### config.mk
export PLATFORM = asap7
export DESIGN_NAME = register_bank_flat
export DESIGN_NICKNAME = d
export VERILOG_FILES = /design/src/rtl/register_bank_if.sv /design/src/rtl/register_bank.sv /design/src/flat_wrapper.sv
export SDC_FILE = /design/constraint.sdc
export NUM_CORES = 1
export LEC_CHECK = 0
export ABC_CLOCK_PERIOD_IN_PS = 140
export BUFFER_PORTS_ARGS = -buffer_cell BUFx3_ASAP7_75t_R
export CORE_MARGIN = 0.75
export CORE_UTILIZATION = 60
export CORNER = BC
export CTS_CLUSTER_DIAMETER = 40
export DETAILED_ROUTE_END_ITERATION = 8
export GPL_TIMING_DRIVEN = 0
export PLACE_DENSITY = 0.89
export SKIP_LAST_GASP = 1
export SLEW_MARGIN = 5
export SYNTH_ARGS = -nofsm -noshare
export SYNTH_HDL_FRONTEND = slang
export SYNTH_SLANG_ARGS = --single-unit
export TNS_END_PERCENT = 20
### constraint.sdc
# times in ps, capacitances in fF
create_clock -name clk -period 140 [get_ports clk]
set_input_delay 14 -clock clk [delete_from_list [all_inputs] [get_ports clk]]
set_output_delay 14 -clock clk [all_outputs]
set_load 5 [all_outputs]
### src/rtl/register_bank_if.sv
// -----------------------------------------------------------------------------
// register_bank_if
// Bus bundle between the CPU datapath and the general-purpose register file.
//
// Signals:
//   ALUresult  write data presented to the register file
//   en         per-register write enable, bit i targets register Ri
//   sel0/sel1  read-port register selects
//   Operand0/1 read-port data returned by the register file
//
// Modports:
//   master  datapath side: drives write data, enables and selects
//   slave   register-file side: drives the two operand outputs
// -----------------------------------------------------------------------------
interface register_bank_if #(
  parameter int DATA_W   = 16,
  parameter int NUM_REGS = 8,
  parameter int SEL_W    = 3
);
  logic [DATA_W-1:0]   ALUresult;
  logic [NUM_REGS-1:0] en;
  logic [SEL_W-1:0]    sel0;
  logic [SEL_W-1:0]    sel1;
  logic [DATA_W-1:0]   Operand0;
  logic [DATA_W-1:0]   Operand1;

  modport master (
    output ALUresult,
    output en,
    output sel0,
    output sel1,
    input  Operand0,
    input  Operand1
  );

  modport slave (
    input  ALUresult,
    input  en,
    input  sel0,
    input  sel1,
    output Operand0,
    output Operand1
  );
endinterface : register_bank_if

### src/rtl/register_bank.sv
// -----------------------------------------------------------------------------
// register_bank
// General-purpose register file for the 16-bit CPU datapath: NUM_REGS
// registers of DATA_W bits, one multi-target write port and two independent
// combinational read ports feeding the ALU operands.
//
// Ports:
//   clk    system clock, writes happen on the rising edge
//   reset  asynchronous active-low reset, clears every register
//   bus    register_bank_if.slave
//            ALUresult  write data
//            en         per-register write enable (several bits may be set)
//            sel0/sel1  read selects
//            Operand0/1 register[sel0] / register[sel1]
//
// Build option:
//   REGBANK_READ_BYPASS_EN  when defined, each read port forwards ALUresult
//                           combinationally if the selected register is being
//                           written this cycle (reset high). When undefined,
//                           reads show stored contents only, so a written value
//                           becomes visible right after the clock edge.
//
// NUM_REGS must equal 2**SEL_W so every select value maps to a register.
// -----------------------------------------------------------------------------
module register_bank #(
  parameter int DATA_W   = 16,
  parameter int NUM_REGS = 8,
  parameter int SEL_W    = 3
) (
  input  logic            clk,
  input  logic            reset,
  register_bank_if.slave  bus
);

  logic [DATA_W-1:0] r_regs [NUM_REGS];
  logic [DATA_W-1:0] w_op0;
  logic [DATA_W-1:0] w_op1;

  // Storage: reset forces every register to zero immediately and keeps it
  // there while low; otherwise every enabled register loads the same write
  // data on the edge, so en all-ones broadcasts and en zero changes nothing.
  always_ff @(posedge clk or negedge reset) begin
    if (!reset) begin
      for (int i = 0; i < NUM_REGS; i++) begin
        r_regs[i] <= '0;
      end
    end else begin
      for (int i = 0; i < NUM_REGS; i++) begin
        if (bus.en[i]) begin
          r_regs[i] <= bus.ALUresult;
        end
      end
    end
  end

`ifdef REGBANK_READ_BYPASS_EN
  // Write-through: a register that is being written this cycle is read as the
  // incoming data. Gated by reset so the ports read zero while reset is low.
  always_comb begin
    w_op0 = r_regs[bus.sel0];
    if (reset && bus.en[bus.sel0]) begin
      w_op0 = bus.ALUresult;
    end
  end

  always_comb begin
    w_op1 = r_regs[bus.sel1];
    if (reset && bus.en[bus.sel1]) begin
      w_op1 = bus.ALUresult;
    end
  end
`else
  // Plain reads of stored contents: one-edge write-to-read latency.
  assign w_op0 = r_regs[bus.sel0];
  assign w_op1 = r_regs[bus.sel1];
`endif

  assign bus.Operand0 = w_op0;
  assign bus.Operand1 = w_op1;

endmodule : register_bank

### src/flat_wrapper.sv
// flat-port wrapper written by rule: the top's interface ports become plain ports
module register_bank_flat 
#(
  parameter int DATA_W   = 16,
  parameter int NUM_REGS = 8,
  parameter int SEL_W    = 3
)
  (clk, reset, bus_ALUresult, bus_en, bus_sel0, bus_sel1, bus_Operand0, bus_Operand1);
  register_bank_if #(.DATA_W(DATA_W), .NUM_REGS(NUM_REGS), .SEL_W(SEL_W)) bus_i ();
  input  logic clk;
  input  logic reset;
  input wire logic [$bits(bus_i.ALUresult)-1:0] bus_ALUresult;
  input wire logic [$bits(bus_i.en)-1:0] bus_en;
  input wire logic [$bits(bus_i.sel0)-1:0] bus_sel0;
  input wire logic [$bits(bus_i.sel1)-1:0] bus_sel1;
  output wire logic [$bits(bus_i.Operand0)-1:0] bus_Operand0;
  output wire logic [$bits(bus_i.Operand1)-1:0] bus_Operand1;
  assign bus_i.ALUresult = bus_ALUresult;
  assign bus_i.en = bus_en;
  assign bus_i.sel0 = bus_sel0;
  assign bus_i.sel1 = bus_sel1;
  assign bus_Operand0 = bus_i.Operand0;
  assign bus_Operand1 = bus_i.Operand1;
  register_bank #(.DATA_W(DATA_W), .NUM_REGS(NUM_REGS), .SEL_W(SEL_W)) u_core (.clk(clk), .reset(reset), .bus(bus_i));
endmodule
==> results of run 1 <==
-- stage by stage --
| step | worst slack [ps] | instances | total power, uW | util | TNS (ps) |
|---|---|---|---|---|---|
| finish | -70.9 | 1268 | 3900 | 0.767 | -2217 |
| global route | -76.4 | 1268 | 3980 | 0.767 | -2372 |
| floorplan | 6.79 | 940 | 2060 | - | 0 |
| CTS | -70.0 | 1260 | 3860 | 0.764 | -2213 |
| detailed placement | -21.9 | 1097 | 2310 | 0.682 | -445 |
| global placement | -21.7 | 1095 | 2290 | 0.679 | -431 |
-- logic make-up after synthesis --
logic type | count (synthesis) | synth area share
simple gates | 296 | 0.241
compound gates | 256 | 0.235
buf+inv | 132 | 0.0887
flops | 128 | 0.436
other cells | 1 | 0.000393
-- routing by layer --
metal | up-vias | wire length (um)
M7 | - | 0
M6 | 0 | 0
M5 | 0 | 59
M4 | 66 | 462
M3 | 973 | 1530
M2 | 5115 | 871
M1 | 3322 | -
-- power groups by stage --
stage	Combinational (uW)	Clock, uW	Sequential [uW]
floorplan	687	0	1370
global placement	906	0	1390
detailed placement	925	0	1380
CTS	1050	1450	1360
global route	1110	1500	1370
finish	1080	1460	1360
-- final cells by class --
class                   count  share of cell area
clock inverters            11             0.00693
plain buffers              66              0.0492
tie cells                 128              0.0397
flip-flops and latches    128               0.344
inverters                  66              0.0209
clock buffers              20              0.0280
multi-input cells         552               0.376
repair buffers            197               0.115
well taps                 100              0.0207
-- repair_timing --
action	CTS	global route
pin swaps	22	16
setup buffers	28	8
hold buffers	104	0
endpoints found under the setup margin	32	32
endpoints found under the hold margin	256	0
-- synth_stat cells, drive strengths merged --
| library cell | instances | area [um2] |
|---|---|---|
| NOR2 | 132 | 11.8 |
| AO21 | 128 | 11.2 |
| DFFASRHQN | 128 | 48.5 |
| NAND2 | 128 | 11.2 |
| OA211 | 128 | 14.9 |
| BUF | 66 | 6.94 |
| INV | 66 | 2.95 |
| OR4 | 32 | 3.27 |
| AND2 | 4 | 0.583 |
| TIEHI | 1 | 0.0437 |
-- worst max-delay path, cell delays in order (launching register included) --
cell and delay [ps]:
DFFASRHQNx1 50, NAND2x1 8, OA211x2 26, OR4x1 31, BUFx3 20
-- how the worst min path moves through the flow --
stage                            from                             to  slack (ps)  depth (start not counted)
finish                      bus_en[6]  u_core.r_regs[19]$_DFFE_PN0P_           2                          4
global route                bus_en[6]  u_core.r_regs[19]$_DFFE_PN0P_           2                          4
CTS                         bus_en[6]  u_core.r_regs[17]$_DFFE_PN0P_         0.3                          4
detailed placement              reset  u_core.r_regs[51]$_DFFE_PN0P_          18                          1
global placement    bus_ALUresult[15]  u_core.r_regs[31]$_DFFE_PN0P_          34                          2
floorplan                       reset   u_core.r_regs[0]$_DFFE_PN0P_          -3                          0
==> impl_results.md, run 1 <==
- Port Buffers: 55
- Worst Hold Class: input pin to flip-flop
- Fin. max-slew vios: 0
- Final #Nets: 1188
- Max_slew headroom: 0.642
- Post-CTS sizing: 0
- Worst Tran Pin Value: 115 ps
- GRT Util Overall: 0.157
- Vias per cell: 7.47
- Final hold violation count: 0
- Drt drc: 0
- Total die area: 229 um2
- Leakage: 0.0749 uW
- Routed WL per cell: 2.31 um
- R2R cell count: 5
- Hold_ws: 1.50 ps
- Sw Ratio: 0.337
- GRT M3 Usage: 0.340
- Via count: 9476
- Clk_skew: 0 ps
- Post-synthesis cell area: 111 um2
- Crit. End Element: primary output
- Mean Syn Cell Area: 0.137 um2
- Vias in the first global route: 8536
- CTS H-tree depth: 4
- Height of the die: 15.1 um
- R2R setup slack: 14 ps
- Worst EP arrival: 197 ps
- 1st-iter DRT viols: 310
- Crit path max fanout: 3
- First-pass GRT wire length: 4.44 mm
- CP endpoint: bus_Operand0[14]
- Reg power frac: 0.349
- Fmax: 4.74 GHz
- GR Layer Usage M4: 0.0400
- Num rows: 50
- Max-Cap Viols: 0
- Total global routing overflow: 0
- Initial core utilization: 0.606
- Max Root-Sink Buffers: 2
- Critical path data required time: 126 ps
- Reg-to-Reg Start: u_core.r_regs[47]$_DFFE_PN0P_
- Design Area, Final: 141 um2
- Cells after Synth: 813
- DP Area: 125 um2
- CTS tree: done
- Largest net degree at the start of global routing: 59
- Area of the multi-input gates: 53.0 um2
- Most common cell after layout, fill and taps aside: BUFx2
- Tcrit/Tclk final: 1.51
- Register with the most flip-flops: u_core.r_regs
- Largest register FFs: 128
- Share of layout cells above drive strength 1: 0.370
- ANT cells: 0
- Logic pwr share: 0.277
- DIE WIDTH: 15.1 um
- Crit Path Class: flip-flop to primary output
- Yosys reg bits: 128
- Yosys cell types: 16
- TritonCTS buffer count: 17
- Switching Power: 1320 uW
- Final wirelength: 2.92 mm
- Clk pin slew, worst setup/hold paths: 12 ps
- Post-route ant nets: 0
- Most Used Layer, Global Route: M2
- Worst-Skew Late Latency: 62 ps
- Clk network pwr share: 0.374
- Clock sink count: 128
- Root Buffer: BUFx4
- Ys Warns: 1
- I/O Pins: 64
- Grt M2 use: 0.356
- DPL Wire Length: 2.11 mm
- Fillers: 882
- Largest regs: u_core.r_regs (128)
- Int Power: 2580 uW
- Synth-to-layout area growth: 26.6%
- Critical path startpoint category: flip-flop
- PnR worst setup slack: -70.9 ps
- RSZ-0062 raised after global routing: true
- Failing checks: setup timing
- Setup crit start: u_core.r_regs[14]$_DFFE_PN0P_
- Area occupied by registers: 48.5 um2
- Worst reg2reg endpoint: u_core.r_regs[47]$_DFFE_PN0P_
- Period minus WS final: 211 ps
- Placer Congestion: 0.637
- Peak supply drop: 11500 uV
- Post-synthesis sequential area ratio: 0.436
- Final setup viols: 32
- DR pass1 iterations: 4
- Cell Pwr Density: 27600 nW/um2
- Core Area: 184 um2
- Status: finished with violations
Note: power is estimated with default switching activity, not from simulation.
==> run 2, diff against run 1 <==
--- a/config.mk
+++ b/config.mk
@@ -13,7 +13,7 @@
 export CTS_CLUSTER_DIAMETER = 40
 export DETAILED_ROUTE_END_ITERATION = 8
 export GPL_TIMING_DRIVEN = 0
-export PLACE_DENSITY = 0.89
+export PLACE_DENSITY_LB_ADDON = 0.25
 export SKIP_LAST_GASP = 1
 export SLEW_MARGIN = 5
 export SYNTH_ARGS = -nofsm -noshare
==> run 2 against run 1 <==
Effect of this change:
- the run still ends with setup timing unresolved
- via count fell by 0.37%
- hold slack got worse by 0.44 ps
- non-clock buffer count fell by 7
- sequential power barely moved
- maximum frequency fell by 0.33%
- first-iteration DRC count fell by 7.1%
- global-route usage rose by 0.11 points
- sequential share of layout area rose by 0.16 points
- critical endpoint is now bus_Operand0[3]
- highest routed layer unchanged
==> impl_results.md, run 2 (synthesis gave the netlist of run 1 again) <==
- Drt drc: 0
- PnR worst setup slack: -71.6 ps
- Crit Path Class: flip-flop to primary output
- Crit. End Element: primary output
- Total global routing overflow: 0
- Post-route insts no fill: 1261
- Max Root-Sink Buffers: 2
- Fmax: 4.73 GHz
- Share of layout cells above drive strength 1: 0.366
- DP Cell Count: 1097
- Worst-Skew Late Latency: 62 ps
- Hold_ws: 1.06 ps
- Area occupied by registers: 48.5 um2
- Final wirelength: 2.97 mm
- Initial core utilization: 0.606
- CTS tree: done
- Largest register FFs: 128
- TritonCTS buffer count: 17
- Critical path data required time: 126 ps
- Max-Cap Viols: 0
- Crit path max fanout: 3
- Max_slew headroom: 0.631
- Register with the most flip-flops: u_core.r_regs
- Tcrit/Tclk final: 1.51
- Placer Congestion: 0.624
- Final setup viols: 32
- Most common cell after layout, fill and taps aside: BUFx2
- Height of the die: 15.1 um
- Post-route ant nets: 0
- Peak supply drop: 10900 uV
- DIE WIDTH: 15.1 um
- Slowest stage delay, CP: 52 ps
- Leakage: 0.0744 uW
- Routed WL per cell: 2.35 um
- Clk pin slew, worst setup/hold paths: 11 ps
- Clock sink count: 128
- Crit path cell chain: NAND2x1 > OA211x2 > OR4x1 > BUFx3
- GRT Util Overall: 0.158
- Largest regs: u_core.r_regs (128)
- Root Buffer: BUFx4
- CTS H-tree depth: 4
- Worst Tran Pin Value: 118 ps
- Final hold violation count: 0
- RSZ-0062 raised after global routing: true
- Final #Nets: 1181
- Area of the multi-input gates: 53.0 um2
- DP Area: 125 um2
- Vias in the first global route: 8409
- Core Area: 184 um2
- Clk_skew: 0 ps
- Slowest CP cell: DFFASRHQNx1
- Port Buffers: 55
- Status: finished with violations
- Top delay family on crit path: flip-flops
- DR pass1 iterations: 4
- ANT cells: 0
- Worst Hold Class: input pin to flip-flop
- Cell Pwr Density: 27500 nW/um2
- DPL Wire Length: 2.11 mm
- Fin. max-slew vios: 0
- Failing checks: setup timing
- Total die area: 229 um2
- Fillers: 921
- First-pass GRT wire length: 4.44 mm
- Place WS: -22.7 ps
- Design Area, Final: 140 um2
- Critical path startpoint category: flip-flop
- Worst EP arrival: 198 ps
- Num rows: 50
- I/O Pins: 64
- Via count: 9441
- Setup TNS: -2211 ps
- Largest net degree at the start of global routing: 52
- Period minus WS final: 212 ps
- Vias per cell: 7.49
- 1st-iter DRT viols: 288
- CP Buf/Inv Count: 1
- Synth-to-layout area growth: 26.0%
==> run 2: area by class of cell <==
| class | count | area share |
|---|---|---|
| Clock inverter | 11 | 0.00696 |
| Timing Repair Buffer | 190 | 0.111 |
| Buffer | 66 | 0.0494 |
| Multi-Input combinational cell | 552 | 0.377 |
| Inverter | 66 | 0.0210 |
| Tie cell | 128 | 0.0399 |
| Clock buffer | 20 | 0.0274 |
| Tap cell | 100 | 0.0208 |
| Sequential cell | 128 | 0.346 |
==> run 2: timing repair <==
item | CTS | global route
setup endpoints to repair | 32 | 32
resized for setup | 0 | 0
setup buffers | 24 | 10
hold buffers | 98 | 1
pin swaps | 20 | 15
hold endpoints to repair | 170 | 1
==> run 2: final timing paths <==
check,from,endpoint,slack (ps),cells past startpoint
worst max-delay path,u_core.r_regs[99]$_DFFE_PN0P_,bus_Operand0[3],-72,4
worst min-delay path,bus_ALUresult[4],u_core.r_regs[36]$_DFFE_PN0P_,1,4
worst max register to register,u_core.r_regs[4]$_DFFE_PN0P_,u_core.r_regs[4]$_DFFE_PN0P_,24,4
worst min register to register,u_core.r_regs[127]$_DFFE_PN0P_,u_core.r_regs[127]$_DFFE_PN0P_,53,2
max in group asynchronous,reset,u_core.r_regs[90]$_DFFE_PN0P_,76,6
min in group asynchronous,reset,u_core.r_regs[73]$_DFFE_PN0P_,9,6
==> run 2: worst register-to-register path, stage by stage (launching register included) <==
cell and delay (ps):
DFFASRHQNx1 50, BUFx3 20, NOR2x1 8, AO21x1 13, BUFx2 13
==> run 2: through the flow <==
stage	util	total power (uW)
5_1_grt	0.764	3940
3_3_place_gp	0.679	2300
2_1_floorplan	-	2060
6_report	0.764	3860
4_1_cts	0.759	3820
3_5_place_dp	0.682	2310
==> run 2: power by group <==
part | total [uW] | switching, uW | leakage [uW] | internal, uW
clock network | 1430 | 617 | 0.00437 | 813
logic | 1070 | 560 | 0.0552 | 514
registers | 1360 | 133 | 0.0149 | 1230
total | 3860 | 1310 | 0.0744 | 2550
==> run 2: layer usage <==
layer,global-route usage,up-vias,wire (um)
M1,-,3308,-
M2,0.363,5130,925
M3,0.347,938,1560
M4,0.0369,65,433
M5,0.0232,0,46
M6,0,0,0
M7,0,-,0
==> run 3, diff against run 2 <==
--- a/config.mk
+++ b/config.mk
@@ -7,6 +7,7 @@
 export LEC_CHECK = 0
 export ABC_CLOCK_PERIOD_IN_PS = 140
 export BUFFER_PORTS_ARGS = -buffer_cell BUFx3_ASAP7_75t_R
+export CORE_ASPECT_RATIO = 1.5
 export CORE_MARGIN = 0.75
 export CORE_UTILIZATION = 60
 export CORNER = BC
==> run 3 against run 2 <==
Effect of this change:
- utilization increased by 1.3 points
- clock power is 3% lower
- the flow still finishes with violations (setup timing)
- largest cell class unchanged
- maximum frequency grew 0.58%
- register-to-register slack got worse by 11 ps
- hold slack gained 3.2 ps
- global-route usage grew 0.25 points
- largest power group unchanged
- sequential power about the same
==> impl_results.md, run 3 (synthesis gave the netlist of run 1 again) <==
- ANT cells: 0
- Fin. max-slew vios: 0
- Hold worst-path end: u_core.r_regs[6]$_DFFE_PN0P_
- Final wirelength: 3.05 mm
- Largest net degree at the start of global routing: 55
- Final #Nets: 1193
- Height of the die: 18.2 um
- PnR worst setup slack: -70.4 ps
- Final hold violation count: 0
- Final Util: 0.777
- Drt drc: 0
- Worst Tran Pin Value: 114 ps
- Slowest stage delay, CP: 50 ps
- I/O Pins: 64
- R2R cell count: 5
- Max_slew headroom: 0.645
- Power Total: 3840 uW
- Routed WL per cell: 2.36 um
- Most common cell after layout, fill and taps aside: BUFx2
- 1st-iter DRT viols: 297
- Vias in the first global route: 8531
- HP Start: bus_en[7]
- Core Area: 182 um2
- Worst reg2reg endpoint: u_core.r_regs[11]$_DFFE_PN0P_
- R2R setup slack: 13 ps
- Worst Hold Class: input pin to flip-flop
- Synth-to-layout area growth: 27.2%
- Port Buffers: 55
- Reg-to-Reg Start: u_core.r_regs[11]$_DFFE_PN0P_
- Max-Cap Viols: 0
- Placer Congestion: 0.625
- Clk pin slew, worst setup/hold paths: 10 ps
- Largest register FFs: 128
- Setup TNS: -2192 ps
- Largest regs: u_core.r_regs (128)
- GRT Util Overall: 0.161
- Num rows: 61
- Total die area: 230 um2
- Post-route ant nets: 0
- DIE WIDTH: 12.6 um
- M3 wire len: 1.74 mm
- Initial core utilization: 0.611
- Crit Path Class: flip-flop to primary output
- Worst EP arrival: 196 ps
- Tcrit/Tclk final: 1.50
- DPL Wire Length: 2.14 mm
- Post-CTS sizing: 0
- Fmax: 4.75 GHz
- Critical path data required time: 126 ps
- TritonCTS buffer count: 17
- Clock sink count: 128
- Critical path startpoint category: flip-flop
- Crit. End Element: primary output
- Via count: 9434
- Clk_skew: 0 ps
- Cell Pwr Density: 27100 nW/um2
- Status: finished with violations
- CTS tree: done
- First-pass GRT wire length: 4.51 mm
- Peak supply drop: 21000 uV
- Root Buffer: BUFx4
- WL M4: 337 um
- Failing checks: setup timing
- Crit path cell chain: NAND2x1 > OA211x2 > OR4x1 > BUFx3
- Crit path max fanout: 3
- Register with the most flip-flops: u_core.r_regs
- Vias per cell: 7.30
- Hold Path Cell Cnt: 4
- Period minus WS final: 210 ps
- Slowest CP cell: DFFASRHQNx1
- Worst-Skew Late Latency: 62 ps
- DR pass1 iterations: 4
- Max Root-Sink Buffers: 2
- Total global routing overflow: 0
- CTS H-tree depth: 4
- RSZ-0062 raised after global routing: true
- M2 wire length: 881 um
- Final setup viols: 32
- Share of layout cells above drive strength 1: 0.371
- Leakage: 0.0748 uW
==> run 3: cell types whose count changed in the layout (fill, tap and decap cells not counted), sizes merged <==
| cell | before | now |
|---|---|---|
| INV | 77 | 66 |
| BUF | 276 | 297 |
==> run 3: metrics by stage <==
stage | cells | worst slack [ps] | hold slack, ps | cell area, um2
floorplan | 940 | 6.79 | -2.90 | 117
finish | 1293 | -70.4 | 4.21 | 142
CTS | 1281 | -70.0 | 1.00 | 141
global placement | 1117 | -20.2 | 34.8 | 125
global route | 1293 | -75.5 | 3.23 | 142
detailed placement | 1119 | -20.3 | 19.7 | 126
==> run 3: timing repair <==
action,CTS,global route
gates cloned,0,0
setup endpoints to repair,32,32
endpoints found under the hold margin,202,0
hold buffers,108,0
setup buffers,25,12
pin swaps,25,22
==> run 3: how the worst max path moves through the flow <==
| stage | start | endpoint | slack [ps] |
|---|---|---|---|
| after floorplan | u_core.r_regs[96]$_DFFE_PN0P_ | bus_Operand0[0] | 7 |
| after global placement | bus_sel0[1] | bus_Operand0[12] | -20 |
| after detailed placement | bus_sel0[1] | bus_Operand0[3] | -20 |
| after CTS | u_core.r_regs[64]$_DFFE_PN0P_ | bus_Operand0[0] | -70 |
| after global routing | u_core.r_regs[79]$_DFFE_PN0P_ | bus_Operand1[15] | -75 |
| final | u_core.r_regs[12]$_DFFE_PN0P_ | bus_Operand1[12] | -70 |
==> run 3: layout make-up <==
class / count / area [um2]
repair buffers: 202 / 16.6
well taps: 122 / 3.56
inverters: 66 / 2.95
tie cells: 128 / 5.60
flip-flops and latches: 128 / 48.5
multi-input cells: 552 / 53.0
clock buffers: 29 / 4.61
plain buffers: 66 / 6.94
fillers: 913 / 40.6
==> run 3: worst max-delay path, delay by kind of cell (launching register included) <==
family | cells | cell delay (ps)
simple gates | 2 | 35
flops | 1 | 50
compound gates | 1 | 29
buf+inv | 1 | 19
==> run 3: per-layer routing <==
layer / vias to the layer above / track usage
M3: 844 / 0.379
M2: 5162 / 0.323
M4: 94 / 0.0306
M5: 2 / 0.0458
M6: 2 / 0
M7: - / 0
M1: 3330 / -
==> run 3: report_power, final <==
part	switching, uW	total [uW]	internal (uW)
Combinational	567	1090	525
Sequential	133	1360	1230
Clock	521	1390	869
